--- config.mk ---
export PLATFORM = ihp-sg13g2
export DESIGN_NAME = sequence_player_flat
export DESIGN_NICKNAME = d
export VERILOG_FILES = /design/src/rtl/sequence_player_if.sv /design/src/rtl/sequence_player.sv /design/src/flat_wrapper.sv
export SDC_FILE = /design/constraint.sdc
export NUM_CORES = 1
export LEC_CHECK = 0
export ABC_AREA = 0
export BUFFER_PORTS_ARGS = -buffer_cell sg13g2_buf_1
export CORE_MARGIN = 22
export CORE_UTILIZATION = 48
export CTS_CLUSTER_DIAMETER = 30
export DETAILED_ROUTE_END_ITERATION = 8
export MAX_ROUTING_LAYER = Metal4
export PLACE_DENSITY_LB_ADDON = 0.2
export SLEW_MARGIN = 20
export SYNTH_ARGS = -nofsm -noshare
export SYNTH_HDL_FRONTEND = slang
export SYNTH_SLANG_ARGS = --single-unit
--- constraint.sdc ---
create_clock -name clock -period 1.3 [get_ports clock]
set_input_delay 0.26 -clock clock [delete_from_list [all_inputs] [get_ports clock]]
set_output_delay 0.26 -clock clock [all_outputs]
set_load 0.05 [all_outputs]
--- src/rtl/sequence_player_if.sv ---
// Controller <-> sequence player bus: game controls in, LED pattern and status out.
interface sequence_player_if;
  logic       en;
  logic       clr;
  logic       next;
  logic [7:0] seed;
  logic [3:0] leds;
  logic       end_fpga;
  logic [3:0] round;
  logic       win;

  modport master (output en, clr, next, seed, input leds, end_fpga, round, win);
  modport slave  (input en, clr, next, seed, output leds, end_fpga, round, win);
endinterface

--- src/rtl/sequence_player.sv ---
// Plays back a seeded LFSR sequence on four LEDs, one more element per round,
// signalling the controller when playback of the current round is complete.
module sequence_player #(
  parameter int ON_CYCLES  = 50_000_000,
  parameter int OFF_CYCLES = 25_000_000
) (
  input  logic               clock,
  input  logic               reset,
  sequence_player_if.slave   bus
);

  localparam logic [2:0] S_IDLE = 3'd0;
  localparam logic [2:0] S_LOAD = 3'd1;
  localparam logic [2:0] S_ON   = 3'd2;
  localparam logic [2:0] S_OFF  = 3'd3;
  localparam logic [2:0] S_DONE = 3'd4;

  localparam int MAX_CYC = (ON_CYCLES > OFF_CYCLES) ? ON_CYCLES : OFF_CYCLES;
  localparam int TW      = (MAX_CYC > 1) ? $clog2(MAX_CYC) : 1;
  localparam logic [TW-1:0] ON_LAST  = TW'(ON_CYCLES - 1);
  localparam logic [TW-1:0] OFF_LAST = TW'(OFF_CYCLES - 1);

  logic [2:0]    state_q, state_d;
  logic [7:0]    seed_q, seed_d;
  logic [7:0]    lfsr_q, lfsr_d;
  logic [3:0]    idx_q, idx_d;
  logic [TW-1:0] timer_q, timer_d;
  logic [3:0]    leds_q, leds_d;
  logic          end_q, end_d;
  logic [3:0]    round_q, round_d;
  logic          win_q, win_d;
  logic [7:0]    lfsr_next;

  function automatic logic [3:0] decode(input logic [1:0] sel);
    return 4'b0001 << sel;
  endfunction

  assign lfsr_next = {lfsr_q[6:0], lfsr_q[7] ^ lfsr_q[5] ^ lfsr_q[4] ^ lfsr_q[3]};

  always_comb begin
    state_d = state_q;
    seed_d  = seed_q;
    lfsr_d  = lfsr_q;
    idx_d   = idx_q;
    timer_d = timer_q + TW'(1);
    leds_d  = leds_q;
    end_d   = end_q;
    round_d = round_q;
    win_d   = win_q;

    if (bus.next) begin
      if (round_q != 4'd15) round_d = round_q + 4'd1;
      else                  win_d   = 1'b1;
    end

    case (state_q)
      S_IDLE: begin
        timer_d = '0;
        leds_d  = 4'd0;
        end_d   = 1'b0;
        if (bus.en) state_d = S_LOAD;
      end
      S_LOAD: begin
        timer_d = '0;
        if (!bus.en) begin
          state_d = S_IDLE;
          leds_d  = 4'd0;
          end_d   = 1'b0;
        end else begin
          // leds are driven with the incoming element so they light on entry to ON
          lfsr_d  = seed_q;
          idx_d   = 4'd0;
          leds_d  = decode(seed_q[1:0]);
          state_d = S_ON;
        end
      end
      S_ON: begin
        if (!bus.en) begin
          state_d = S_IDLE;
          timer_d = '0;
          leds_d  = 4'd0;
          end_d   = 1'b0;
        end else if (timer_q == ON_LAST) begin
          state_d = S_OFF;
          timer_d = '0;
          leds_d  = 4'd0;
        end
      end
      S_OFF: begin
        if (!bus.en) begin
          state_d = S_IDLE;
          timer_d = '0;
          leds_d  = 4'd0;
          end_d   = 1'b0;
        end else if (timer_q == OFF_LAST) begin
          timer_d = '0;
          // round_q is sampled live so a mid-playback round change is honoured here
          if (idx_q == round_q) begin
            state_d = S_DONE;
            end_d   = 1'b1;
          end else begin
            state_d = S_ON;
            idx_d   = idx_q + 4'd1;
            lfsr_d  = lfsr_next;
            leds_d  = decode(lfsr_next[1:0]);
          end
        end
      end
      S_DONE: begin
        timer_d = '0;
        leds_d  = 4'd0;
        end_d   = 1'b1;
        if (!bus.en) begin
          state_d = S_IDLE;
          end_d   = 1'b0;
        end
      end
      default: begin
        state_d = S_IDLE;
        timer_d = '0;
        leds_d  = 4'd0;
        end_d   = 1'b0;
      end
    endcase

    if (bus.clr) begin
      seed_d  = (bus.seed == 8'h00) ? 8'h01 : bus.seed;
      round_d = 4'd0;
      win_d   = 1'b0;
      state_d = S_IDLE;
      timer_d = '0;
      leds_d  = 4'd0;
      end_d   = 1'b0;
    end
  end

  always_ff @(posedge clock or negedge reset) begin
    if (!reset) begin
      state_q <= S_IDLE;
      seed_q  <= 8'h01;
      lfsr_q  <= 8'h01;
      idx_q   <= 4'd0;
      timer_q <= '0;
      leds_q  <= 4'd0;
      end_q   <= 1'b0;
      round_q <= 4'd0;
      win_q   <= 1'b0;
    end else begin
      state_q <= state_d;
      seed_q  <= seed_d;
      lfsr_q  <= lfsr_d;
      idx_q   <= idx_d;
      timer_q <= timer_d;
      leds_q  <= leds_d;
      end_q   <= end_d;
      round_q <= round_d;
      win_q   <= win_d;
    end
  end

  assign bus.leds     = leds_q;
  assign bus.end_fpga = end_q;
  assign bus.round    = round_q;
  assign bus.win      = win_q;

endmodule

--- src/flat_wrapper.sv ---
// flat-port wrapper written by rule: the top's interface ports become plain ports
module sequence_player_flat 
#(
  parameter int ON_CYCLES  = 50_000_000,
  parameter int OFF_CYCLES = 25_000_000
)
  (clock, reset, bus_en, bus_clr, bus_next, bus_seed, bus_leds, bus_end_fpga, bus_round, bus_win);
  sequence_player_if bus_i ();
  input  logic clock;
  input  logic reset;
  input wire logic [$bits(bus_i.en)-1:0] bus_en;
  input wire logic [$bits(bus_i.clr)-1:0] bus_clr;
  input wire logic [$bits(bus_i.next)-1:0] bus_next;
  input wire logic [$bits(bus_i.seed)-1:0] bus_seed;
  output wire logic [$bits(bus_i.leds)-1:0] bus_leds;
  output wire logic [$bits(bus_i.end_fpga)-1:0] bus_end_fpga;
  output wire logic [$bits(bus_i.round)-1:0] bus_round;
  output wire logic [$bits(bus_i.win)-1:0] bus_win;
  assign bus_i.en = bus_en;
  assign bus_i.clr = bus_clr;
  assign bus_i.next = bus_next;
  assign bus_i.seed = bus_seed;
  assign bus_leds = bus_i.leds;
  assign bus_end_fpga = bus_i.end_fpga;
  assign bus_round = bus_i.round;
  assign bus_win = bus_i.win;
  sequence_player #(.ON_CYCLES(ON_CYCLES), .OFF_CYCLES(OFF_CYCLES)) u_core (.clock(clock), .reset(reset), .bus(bus_i));
endmodule
-- After elaboration in Yosys (flattened, before gate mapping)
Index checks and enable logic that the tools add are counted.
- output and inout port bits: 10
- register bits: 59
- input bits: 13
- word-level logic and storage cells: 97
- add/subtract/negate cells: 3
- multiplexer cells: 48
- shift-type cells: 2
- equal/unequal tests: 20
- bitwise logic cells: 3
- reduce and logical (&&, ||, !) cells: 12
- operators with widths (cell ; count):
    26-bit 2-to-1 mux ; 5
    4-bit 2-to-1 mux ; 14
    26-bit one-hot mux with 2 select lines ; 1
    8-bit 2-to-1 mux ; 5
    26-bit by 1-bit adder with 26-bit output, second input constant ; 1
    26-bit by 25-bit equality test with 1-bit output, second input constant ; 1
    26-bit equality test, second input constant ; 1
    3-bit 2-to-1 mux ; 8
    8-bit one-hot mux with 2 select lines ; 1
    3-bit one-hot mux with 5 select lines ; 1
    4-bit by 3-bit inequality test with 1-bit output, second input constant ; 3
    4-bit one-hot mux with 3 select lines ; 1
    1-bit 2-to-1 mux ; 9
    4-bit by 1-bit adder with 4-bit output, second input constant ; 2
    8-bit logical NOT ; 1
    2-bit inequality test, second input constant ; 4
    4-bit inequality test, second input constant ; 2
    4-bit one-hot mux with 2 select lines ; 1
    1-bit by 2-bit left shift with 4-bit output, first input constant ; 2
    3-bit by 2-bit equality test with 1-bit output, second input constant ; 2
    3-bit inequality test, second input constant ; 2
    3-bit AND reduction ; 2
    2-bit nonzero test ; 3
    5-bit AND reduction ; 1
    other kinds (12) ; 15

-- Depth between registers and ports, before layout
Gate-level depths: netlist (run 1).
- depth in word-level cells: 9
- gate-level depth with buffers: 7
- gate-level depth less buffers: 5

-- Worst setup path before layout (run 1)
No wires, ideal clock.
- path type: reg-to-reg
- from: register u_core.timer_q[0]
- to: register u_core.leds_q[0], in the netlist u_core.bus.leds[0]
- required time: 1177 ps
- stages on the path, launching flop included: 7
- data arrival time: 1126 ps
- period minus slack after synthesis: 1249 ps
- buffers on the path: 1
- setup slack: 51 ps
- setup time: 123 ps
- cell sequence: dfrbpq_1 > nand4_1 > buf_4 > nor2_1 > nand4_1 > a21oi_2 > mux2_1
- cells in the longest elaborated chain, start to end: 3
- elaborated cells on any way between the ends: 5
- those cells by class: eq/ne: 4; reduce/logical: 1
- ends and longest elaborated chain (element ; line ; text):
    start: declaration ; sequence_player.sv:27 ; logic [TW-1:0] timer_q, timer_d;
    start signal: assignment ; sequence_player.sv:153 ; timer_q <= timer_d;
    26-bit by 25-bit equality test with 1-bit output / 26-bit equality test (equally long branches) ; sequence_player.sv:95, sequence_player.sv:83 ;
    4-bit by 3-bit inequality test with 1-bit output (no source line) ; - ;
    3-bit AND reduction (no source line) * ; - ;
    end signal: assignment ; sequence_player.sv:154 ; leds_q <= leds_d;
    end: declaration ; sequence_player.sv:28 ; logic [3:0] leds_q, leds_d;
Every way passes the cells marked *; elsewhere a longest branch is shown, timed or not.
A chain may end at the register's enable or synchronous reset.

-- Worst setup path in the final report (run 1)
- from: register u_core.timer_q[9]
- to: register u_core.idx_q[2]
- cells in the longest elaborated chain, start to end: 3
- ends and longest elaborated chain (element ; line ; text):
    26-bit by 25-bit equality test with 1-bit output ; sequence_player.sv:95 ; end else if (timer_q == OFF_LAST) begin
    2-bit by 1-bit inequality test with 1-bit output (no source line) ; - ;
    5-bit AND reduction (no source line) ; - ;
    end signal: assignment ; sequence_player.sv:152 ; idx_q <= idx_d;
    end: declaration ; sequence_player.sv:26 ; logic [3:0] idx_q, idx_d;
No other way between the ends.

==> flow_metrics.py, run 1 <==
metrics = {
    "floorplan": {
        "die_h_um": 152,
        "tap_cells": 0,
        "ios": 23,
        "die_area_um2": 23000,
        "chipWidth_um": 152,
        "core_area_um2": 11300,
        "rows": 28,
        "start_util_pct": 49.0,
    },
    "worst_setup_path": {
        "crit_path_end_kind": "register",
        "cp_max_fo": 3,
        "critPathKind": "reg -> reg",
        "path_delay_family": "simple AND/OR/NAND/NOR gates",
        "critPathArrivalTime_ns": 1.51,
        "crit_cells": 6,
        "crit_chain": "or4_1 > nor4_2 > nand4_1 > buf_2 > nor3_2 > mux2_1",
        "startpoint_type": "register",
        "reg2reg_depth": 6,
        "crit_buf_inv": 1,
        "critPathRequiredTime_ns": 1.51,
        "cp_slowest_cell": "or4_1",
        "slowest_delay_ns": 0.28,
    },
    "logic_synthesis": {
        "syn_area_um2": 5560,
        "muxShareOfSynthArea_pct": 4.25,
        "yosysWarnings": 1,
        "synth_comb_area_leader": "simple AND/OR/NAND/NOR gates",
        "syn_avg_cell_area_um2": 17.5,
        "syn_nets": 330,
        "yosysSeqAreaShare_pct": 52.0,
        "synth-xor-area-share_pct": 8.62,
        "yosys_register_bits": 59,
        "yosys.area_share.simple_pct": 27.1,
        "synthDistinctLibCells": 30,
        "syn-instance-count": 317,
        "synth-compound-area-share_pct": 5.74,
    },
    "clocking": {
        "clock_sinks": 59,
        "ctsHoldBuffers": 0,
        "clockRootBuffer": "buf_4",
        "clk_pin_slew_worst_paths_ns": 0.03,
        "cts_tree": "done",
        "clock_tree.buffer_depth": 2,
        "clk_latency_ns": 0.33,
        "htreeDepth": 4,
        "cts_inserted_buffers": 17,
    },
    "placed_design": {
        "dp.final_hpwl_um": 7120,
        "place_area_um2": 6150,
        "gp_congestion": 0.628,
        "port_buffers": 22,
        "dp.cells": 391,
    },
    "power_and_ir_drop": {
        "peakVddDrop_v": 0.00579,
        "power_density_nw_per_um2": 646,
        "p_leak_uw": 0.321,
    },
    "route": {
        "avgRoutedWirePerCell_um": 22.7,
        "drt_wl_total_um": 9590,
        "ant_nets": 0,
        "wl_metal4_um": 115,
        "vias": 2582,
        "vias_per_cell": 6.10,
        "drtIter0Drc": 124,
        "first_pass_iters": 4,
        "routedLengthmetal2_um": 4850,
        "metal3_length_um": 4630,
        "drcViolationCount": 0,
    },
    "sta": {
        "worst_pin_slew_ns": 0.318,
        "finClkSkew_ns": 0.00477,
        "slew_viol_final": 0,
        "clock.fmax_mhz": 773,
        "drv_fanout": 1,
        "setup_viol": 0,
        "rsz0062_at_grt": "true",
        "slew-limit-headroom_pct": 87.3,
        "min_period_ns": 1.29,
        "period_share_pct": 99.5,
        "finalHoldViolations": 0,
        "hold_ws_ns": 0.128,
    },
    "run_status": {
        "violations": "fanout limit",
        "status": "finished, violations left",
    },
    "global_routing": {
        "grt_max_degree": 17,
        "antenna_found_initial": 0,
        "grt_pass1_vias": 2664,
        "grt_overflow": 0,
        "grt_pass1_wl_um": 15600,
        "groute.usage.overall_pct": 8.22,
    },
    "cells_and_area": {
        "nets": 433,
        "drive_gt1_share_pct": 13.9,
        "final_cell_mix": "buf_1 (74), dfrbpq_1 (59), nand3_1 (36)",
        "antenna_cells": 0,
        "stdcell_count": 423,
        "syn2layout_area_growth_pct": 21.7,
        "layout_commonest_cell": "buf_1",
        "design_area_um2": 6760,
    },
    "job": {
        "drv_cap": 0,
    },
    "worst_hold_path": {
        "holdCritPathClass": "in -> reg",
        "holdPathStages": 2,
    },
}
-- routing by layer --
| metal | global-route usage, % | vias up | share of wire [%] |
|---|---|---|---|
| Metal1 | - | 1374 | - |
| Metal3 | 10.1 | 32 | 48 |
| Metal4 | 0 | 0 | 1.2 |
| Metal5 | - | - | 0 |
| Metal2 | 14.0 | 1176 | 51 |
-- synthesized netlist by cell type --
cell,count,area share (%)
inv_1,7,0.69
and4_1,3,0.78
nand2_1,22,2.9
nor3_2,1,0.29
xnor2_1,16,4.2
and3_1,3,0.69
nand3_1,36,5.9
a21o_1,3,0.69
nand3b_1,2,0.46
dfrbpq_1,59,52
nand2b_1,8,1.3
nor2_1,43,5.6
buf_1,7,0.91
and2_1,3,0.49
or2_1,2,0.33
nor2b_1,5,0.82
nor4_2,4,1.6
nand4_1,11,2.2
or4_1,3,0.78
nor3_1,9,1.5
nor4_1,7,1.4
a21oi_1,13,2.1
mux2_1,13,4.2
o21ai_1,8,1.3
nand2_2,1,0.20
xor2_1,17,4.4
a21oi_2,1,0.26
buf_4,2,0.52
a22oi_1,7,1.4
buf_2,1,0.16
-- report_power, final --
part           internal [uW]  switching, uW  total [uW]
Clock                    937            527        1460
Sequential              2570           58.8        2630
Combinational            115            155         270
-- timing repair --
item,CTS,global route
gates resized for setup,4,16
gates cloned,0,0
pin swaps,4,18
setup endpoints to repair,15,31
setup buffers,1,9
-- worst register-to-register path: stages, from the launching register on --
cell and delay (ns):
dfrbpq_1 0.17, or4_1 0.28, nor4_2 0.16, nand4_1 0.17, buf_2 0.13, nor3_2 0.08, mux2_1 0.18
-- sequential cells by signal (all words and copies together) (netlist names) --
signal and flops:
u_core.lfsr_q 8, u_core.bus.leds 4, u_core.state_q 3, u_core.bus.end_fpga 1
u_core.bus.win 1, u_core.bus.round 4, u_core.seed_q 8, u_core.timer_q 26
u_core.idx_q 4
-- path summary, 6_finish.rpt --
check / start / end / slack (ns)
max: u_core.timer_q[9]$_DFF_PN0_ / u_core.idx_q[2]$_DFFE_PN0P_ / 0.007
min reg2reg: u_core.bus.end_fpga$_DFFE_PN0P_ / u_core.bus.end_fpga$_DFFE_PN0P_ / 0.28
min in group asynchronous: reset / u_core.seed_q[0]$_DFFE_PN1P_ / 0.27
max in group asynchronous: reset / u_core.timer_q[19]$_DFF_PN0_ / 0.69
min: bus_seed[3] / u_core.seed_q[3]$_DFFE_PN0P_ / 0.13
max reg2reg: u_core.timer_q[9]$_DFF_PN0_ / u_core.idx_q[2]$_DFFE_PN0P_ / 0.007
-- logic make-up (layout without fill, tap and decap cells) --
| group | after synthesis | after routing |
|---|---|---|
| buffers and inverters | 17 | 123 |
| muxes | 13 | 13 |
| AOI/OAI and AO/OA | 32 | 32 |
| xor gates and xnor gates | 33 | 33 |
| and+or+nand+nor | 163 | 163 |
| DFF | 59 | 59 |
-- layout make-up --
type | instances | area (um^2)
fillers | 593 | 4570
inverters | 7 | 38.1
clock inverters | 5 | 27.2
flip-flops and latches | 59 | 2890
repair buffers | 94 | 797
clock buffers | 17 | 392
multi-input cells | 241 | 2620
-- per-stage QoR --
| step | power (uW) | setup TNS [ns] | utilization (%) | setup WS (ns) |
|---|---|---|---|---|
| after global routing | 4520 | -1.22 | 59.7 | -0.0678 |
| after global placement | 2920 | -0.362 | 54.3 | -0.0511 |
| final | 4370 | 0 | 59.7 | 0.00674 |
| after floorplan | 2810 | 0 | - | 0.0508 |
| after detailed placement | 2930 | -0.465 | 54.3 | -0.0657 |
| after CTS | 4390 | 0 | 58.3 | 0.000351 |
Power figures use the tool's default switching activity.
==> inputs of run 2 (changes only) <==
Settings changed: GPL_ROUTABILITY_DRIVEN set to 0, SETUP_SLACK_MARGIN set to 0.4.
==> run 2 against run 1 <==
The run still ends with fanout limit unresolved. Sequential power barely moved. Register-to-register slack gained 0.03 ns. Core utilization up 5.4 points. Total power increased by 3.0%. Routed wire length up 8.5%. Critical path depth unchanged. Largest power group unchanged. Die area unchanged. Flip-flop and latch count unchanged. Critical endpoint is now u_core.bus.leds[3]$_DFFE_PN0P_. Non-clock buffer count grew 20. Global-route usage rose by 0.45 points. Cell count up 6.9%.
==> flow_metrics.py, run 2 (synthesis gave the netlist of run 1 again) <==
metrics = {
    "floorplan": {
        "rows": 28,
        "ios": 23,
        "core_area_um2": 11300,
        "die_h_um": 152,
        "chipWidth_um": 152,
        "die_area_um2": 23000,
        "start_util_pct": 49.0,
        "tap_cells": 0,
    },
    "worst_setup_path": {
        "cp_max_fo": 4,
        "startpoint_type": "register",
        "timing.rr.start": "u_core.timer_q[9]$_DFF_PN0_",
        "path_delay_family": "simple AND/OR/NAND/NOR gates",
        "critPathArrivalTime_ns": 1.48,
        "r2r_end": "u_core.bus.leds[3]$_DFFE_PN0P_",
        "cp_slowest_cell": "or4_1",
        "crit_top_cell": "a21oi_2",
        "critPathKind": "reg -> reg",
        "crit_path_end_kind": "register",
        "slowest_delay_ns": 0.26,
        "critPathRequiredTime_ns": 1.51,
        "crit_buf_inv": 1,
        "r2r_setup_slack_ns": 0.03,
        "reg2reg_depth": 6,
        "crit_chain": "or4_1 > buf_1 > nor4_2 > a21oi_2 > a21oi_2 > mux2_1",
    },
    "route": {
        "avgRoutedWirePerCell_um": 23.0,
        "vias_per_cell": 5.88,
        "first_pass_iters": 4,
        "drtIter0Drc": 141,
        "drt_wl_total_um": 10400,
        "ant_nets": 0,
        "vias": 2660,
        "drcViolationCount": 0,
    },
    "cells_and_area": {
        "drive_gt1_share_pct": 26.8,
        "final_util_pct": 65.1,
        "final_cell_mix": "buf_1 (80), nand3_1 (36), buf_8 (35), dfrbpq_1 (35), nor2_1 (27)",
        "stdcell_count": 452,
        "fillerInstances": 561,
        "nets": 453,
        "largest_register": "u_core.timer_q",
        "layout_commonest_cell": "buf_1",
        "antenna_cells": 0,
        "largest_reg_flops": 26,
        "biggestRegsByFlops": "u_core.timer_q (26), u_core.lfsr_q (8), u_core.seed_q (8)",
        "syn2layout_area_growth_pct": 32.7,
    },
    "placed_design": {
        "place_ws_ns": 0.00233,
        "dp.final_hpwl_um": 7320,
        "port_buffers": 22,
        "dp.cells": 391,
    },
    "worst_hold_path": {
        "hold_end": "u_core.seed_q[2]$_DFFE_PN0P_",
        "holdCritPathClass": "in -> reg",
        "hp-start": "bus_seed[2]",
        "holdPathStages": 2,
    },
    "sta": {
        "finalHoldViolations": 0,
        "finClkSkew_ns": 0.00518,
        "setup_viol": 0,
        "rsz0062_at_grt": "true",
        "drv_fanout": 1,
        "worst_pin_slew_ns": 0.265,
        "period_share_pct": 97.6,
        "min_period_ns": 1.27,
        "postLayoutSetupSlackWorst_ns": 0.0318,
        "clock.fmax_mhz": 789,
        "slew-limit-headroom_pct": 89.4,
        "slew_viol_final": 0,
    },
    "global_routing": {
        "antenna_found_initial": 0,
        "grt_max_degree": 17,
        "grt_overflow": 0,
        "grt_pass1_vias": 2688,
        "grt_pass1_wl_um": 16400,
        "groute.usage.overall_pct": 8.67,
    },
    "clocking": {
        "clock_sinks": 59,
        "htreeDepth": 4,
        "clockRootBuffer": "buf_4",
        "clk_latency_ns": 0.33,
        "clock_tree.buffer_depth": 2,
        "clk_pin_slew_worst_paths_ns": 0.03,
        "cts_tree": "done",
        "cts_inserted_buffers": 17,
    },
    "power_and_ir_drop": {
        "power_uw": 4500,
        "p_leak_uw": 0.299,
        "peakVddDrop_v": 0.00607,
        "power_density_nw_per_um2": 610,
    },
    "run_status": {
        "status": "finished, violations left",
        "violations": "fanout limit",
    },
    "job": {
        "drv_cap": 0,
    },
}
-- run 2: cell types whose count changed in the layout (fill, tap and decap cells not counted), moves of 2 or more --
cell | previous run | this run
a21oi_1 | 11 | 8
a21oi_2 | 3 | 6
buf_1 | 74 | 80
buf_2 | 14 | 16
buf_4 | 2 | 9
buf_8 | 21 | 35
dfrbpq_1 | 59 | 35
dfrbpq_2 | 0 | 24
nor2_1 | 35 | 27
nor2_2 | 8 | 16
-- run 2: metrics by stage --
stage | setup TNS [ns] | hold slack, ns | area (um^2)
floorplan | 0 | 0.266 | 5600
global placement | 0 | 0.278 | 6200
detailed placement | 0 | 0.280 | 6200
CTS | 0 | 0.120 | 7210
global route | -0.0507 | 0.104 | 7370
finish | 0 | 0.129 | 7370
-- run 2: power breakdown --
part	total (uW)	switching, uW	internal, uW
registers	2640	63.1	2580
logic	295	158	136
clock network	1560	546	1010
-- run 2: layout make-up --
class | instances | area, um^2 | share of cell area (%)
clock buffer | 26 | 457 | 6.20
clock inverter | 5 | 27.2 | 0.369
inverter | 7 | 38.1 | 0.517
multi-input combinational | 241 | 2690 | 36.5
sequential | 59 | 2930 | 39.8
timing repair buffer | 114 | 1220 | 16.6
-- run 2: worst max-delay path by stage --
stage / from / end / cells past startpoint
floorplan: u_core.timer_q[13]$_DFF_PN0_ / u_core.bus.leds[0]$_DFFE_PN0P_ / 5
global placement: bus_en / u_core.lfsr_q[1]$_DFFE_PN0P_ / 8
detailed placement: u_core.timer_q[7]$_DFF_PN0_ / u_core.lfsr_q[3]$_DFFE_PN0P_ / 7
CTS: u_core.timer_q[9]$_DFF_PN0_ / u_core.bus.leds[3]$_DFFE_PN0P_ / 5
global route: u_core.timer_q[18]$_DFF_PN0_ / u_core.idx_q[3]$_DFFE_PN0P_ / 6
finish: u_core.timer_q[9]$_DFF_PN0_ / u_core.bus.leds[3]$_DFFE_PN0P_ / 6
-- run 2: what timing repair did --
action                     CTS  global route
setup buffers               17            13
pin swaps                   31            13
gates resized for setup     75            19
setup endpoints to repair   56            56
hold buffers                 0             0
-- run 2: per-layer routing --
metal	up-vias	wire length (um)	global-route usage [%]
Metal1	1429	-	-
Metal3	41	4630	9.94
Metal4	0	199	0
Metal2	1190	5570	15.6
Metal5	-	0	-
==> inputs of run 3 (changes only) <==
Settings changed: CELL_PAD_IN_SITES_DETAIL_PLACEMENT set to 2, CELL_PAD_IN_SITES_GLOBAL_PLACEMENT set to 2, CORE_UTILIZATION 48 to 37.
==> run 3 against run 2 <==
The run ends with fanout limit, setup timing unresolved. Core utilization decreased by 14 points. Die area increased by 21%. Sequential share of layout area decreased by 1.2 points. Combinational power increased by 4%. Register-to-register slack got worse by 0.10 ns. Clock-buffer cell count increased by 1. Global-route usage increased by 0.31 points. Via count increased by 6.2%. Routed wire length increased by 25%. Flip-flop and latch count unchanged. Worst hold slack got worse by 0.0059 ns. Clock power increased by 3%. Critical endpoint is now u_core.bus.leds[2]$_DFFE_PN0P_.
==> flow_metrics.py, run 3 (synthesis gave the netlist of run 1 again) <==
metrics = {
    "global_routing": {
        "antenna_found_initial": 0,
        "grt_max_degree": 17,
        "grt_pass1_wl_um": 20400,
        "groute.usage.overall_pct": 8.97,
        "grt_pass1_vias": 3040,
        "grt_overflow": 0,
    },
    "clocking": {
        "cts_inserted_buffers": 17,
        "htreeDepth": 4,
        "clock_tree.buffer_depth": 2,
        "clockRootBuffer": "buf_4",
        "clock_sinks": 59,
        "clk_pin_slew_worst_paths_ns": 0.03,
        "clk_latency_ns": 0.34,
        "cts_tree": "done",
    },
    "cells_and_area": {
        "largest_reg_flops": 26,
        "final_cell_mix": "buf_1 (88), buf_8 (41), nand3_1 (36)",
        "nets": 463,
        "layout_commonest_cell": "buf_1",
        "biggestRegsByFlops": "u_core.timer_q (26), u_core.lfsr_q (8), u_core.seed_q (8)",
        "drive_gt1_share_pct": 28.9,
        "antenna_cells": 0,
        "design_area_um2": 7600,
        "syn2layout_area_growth_pct": 36.8,
        "largest_register": "u_core.timer_q",
    },
    "run_status": {
        "status": "finished, violations left",
        "violations": "fanout limit, setup timing",
    },
    "route": {
        "drtIter0Drc": 91,
        "drt_wl_total_um": 13000,
        "vias": 2824,
        "avgRoutedWirePerCell_um": 28.1,
        "wl_metal4_um": 133,
        "first_pass_iters": 5,
        "routedLengthmetal2_um": 7250,
        "ant_nets": 0,
        "vias_per_cell": 6.10,
        "metal3_length_um": 5650,
        "drcViolationCount": 0,
    },
    "worst_setup_path": {
        "startpoint_type": "register",
        "critPathRequiredTime_ns": 1.52,
        "crit_chain": "or4_1 > buf_1 > nor4_2 > nand4_1 > buf_2 > a21oi_2 > mux2_1",
        "reg2reg_depth": 7,
        "cp_max_fo": 4,
        "crit_buf_inv": 2,
        "r2r_end": "u_core.bus.leds[2]$_DFFE_PN0P_",
        "critPathKind": "reg -> reg",
        "critPathArrivalTime_ns": 1.59,
        "cp_slowest_cell": "or4_1",
        "path_delay_family": "simple AND/OR/NAND/NOR gates",
        "r2r_setup_slack_ns": -0.07,
        "timing.rr.start": "u_core.timer_q[9]$_DFF_PN0_",
        "slowest_delay_ns": 0.27,
        "crit_path_end_kind": "register",
    },
    "power_and_ir_drop": {
        "p_leak_uw": 0.495,
        "power_uw": 4560,
        "intPower_uw": 3740,
        "comb_power_share_pct": 6.7,
        "switching_share_pct": 18.0,
        "seqPwrFrac_pct": 58.0,
        "peakVddDrop_v": 0.0111,
        "p_switching_uw": 821,
        "pwr-share-clk_pct": 35.3,
        "power_density_nw_per_um2": 600,
    },
    "sta": {
        "clock.fmax_mhz": 731,
        "setup_viol": 16,
        "postLayoutSetupSlackWorst_ns": -0.0683,
        "period_share_pct": 105,
        "worst_pin_slew_ns": 0.273,
        "finClkSkew_ns": 0.00721,
        "min_period_ns": 1.37,
        "slew-limit-headroom_pct": 89.1,
        "finalHoldViolations": 0,
        "rsz0062_at_grt": "true",
        "drv_fanout": 1,
        "slew_viol_final": 0,
    },
    "floorplan": {
        "start_util_pct": 37.5,
        "chipWidth_um": 167,
        "ios": 23,
        "tap_cells": 0,
        "core_area_um2": 14800,
        "rows": 32,
        "die_area_um2": 27700,
        "die_h_um": 167,
    },
    "worst_hold_path": {
        "holdPathStages": 2,
        "hold_end": "u_core.seed_q[4]$_DFFE_PN0P_",
        "holdCritPathClass": "in -> reg",
        "hp-start": "bus_seed[4]",
    },
    "placed_design": {
        "place_ws_ns": -0.140,
        "dp.final_hpwl_um": 9100,
        "place_area_um2": 6270,
        "port_buffers": 22,
    },
    "job": {
        "drv_cap": 0,
    },
}
[run 3: cell type report]
type | instances | area, um^2
sequential | 59 | 2940
inverter | 7 | 38.1
timing repair buffer | 124 | 1400
clock buffer | 27 | 464
multi-input combinational | 241 | 2730
clock inverter | 5 | 27.2
fill | 908 | 7210
[run 3: worst max path at each step]
| stage | from | endpoint | slack (ns) | cells after the start |
|---|---|---|---|---|
| after floorplan | u_core.timer_q[13]$_DFF_PN0_ | u_core.bus.leds[0]$_DFFE_PN0P_ | 0.08 | 5 |
| after global placement | u_core.timer_q[7]$_DFF_PN0_ | u_core.idx_q[3]$_DFFE_PN0P_ | -0.08 | 6 |
| after detailed placement | u_core.timer_q[7]$_DFF_PN0_ | u_core.idx_q[3]$_DFFE_PN0P_ | -0.14 | 6 |
| after CTS | u_core.timer_q[9]$_DFF_PN0_ | u_core.bus.leds[2]$_DFFE_PN0P_ | -0.02 | 6 |
| after global routing | u_core.timer_q[8]$_DFF_PN0_ | u_core.bus.leds[2]$_DFFE_PN0P_ | -0.16 | 7 |
| final | u_core.timer_q[9]$_DFF_PN0_ | u_core.bus.leds[2]$_DFFE_PN0P_ | -0.07 | 7 |
[run 3: power groups by stage]
stage	logic, uW	registers, uW	clock network (uW)
4_1_cts	298	2640	1630
3_5_place_dp	283	2660	0
6_report	306	2640	1610
3_3_place_gp	270	2660	0
5_1_grt	338	2650	1730
2_1_floorplan	153	2660	0
[run 3: what timing repair did]
| item | CTS | global route |
|---|---|---|
| hold endpoints to repair | 0 | 0 |
| setup endpoints to repair | 56 | 57 |
| resized for setup | 72 | 37 |
| pin swaps | 24 | 27 |
| hold buffers | 0 | 0 |
| setup buffers | 14 | 19 |
[run 3: layer usage]
metal | track usage (%) | up-vias | share of wire, %
Metal3 | 9.98 | 40 | 43
Metal1 | - | 1443 | -
Metal5 | - | - | 0
Metal4 | 0 | 0 | 1.0
Metal2 | 16.6 | 1341 | 56
[run 3: stage by stage]
stage          std cells  hold slack (ns)  setup TNS [ns]  util (%)
3_3_place_gp         398            0.276          -0.820      42.4
5_1_grt              463           0.0930           -1.94      51.3
6_report             463            0.124          -0.372      51.3
3_5_place_dp         398            0.281           -1.17      42.4
4_1_cts              444            0.111         -0.0960      48.9
2_1_floorplan        317            0.266               0         -
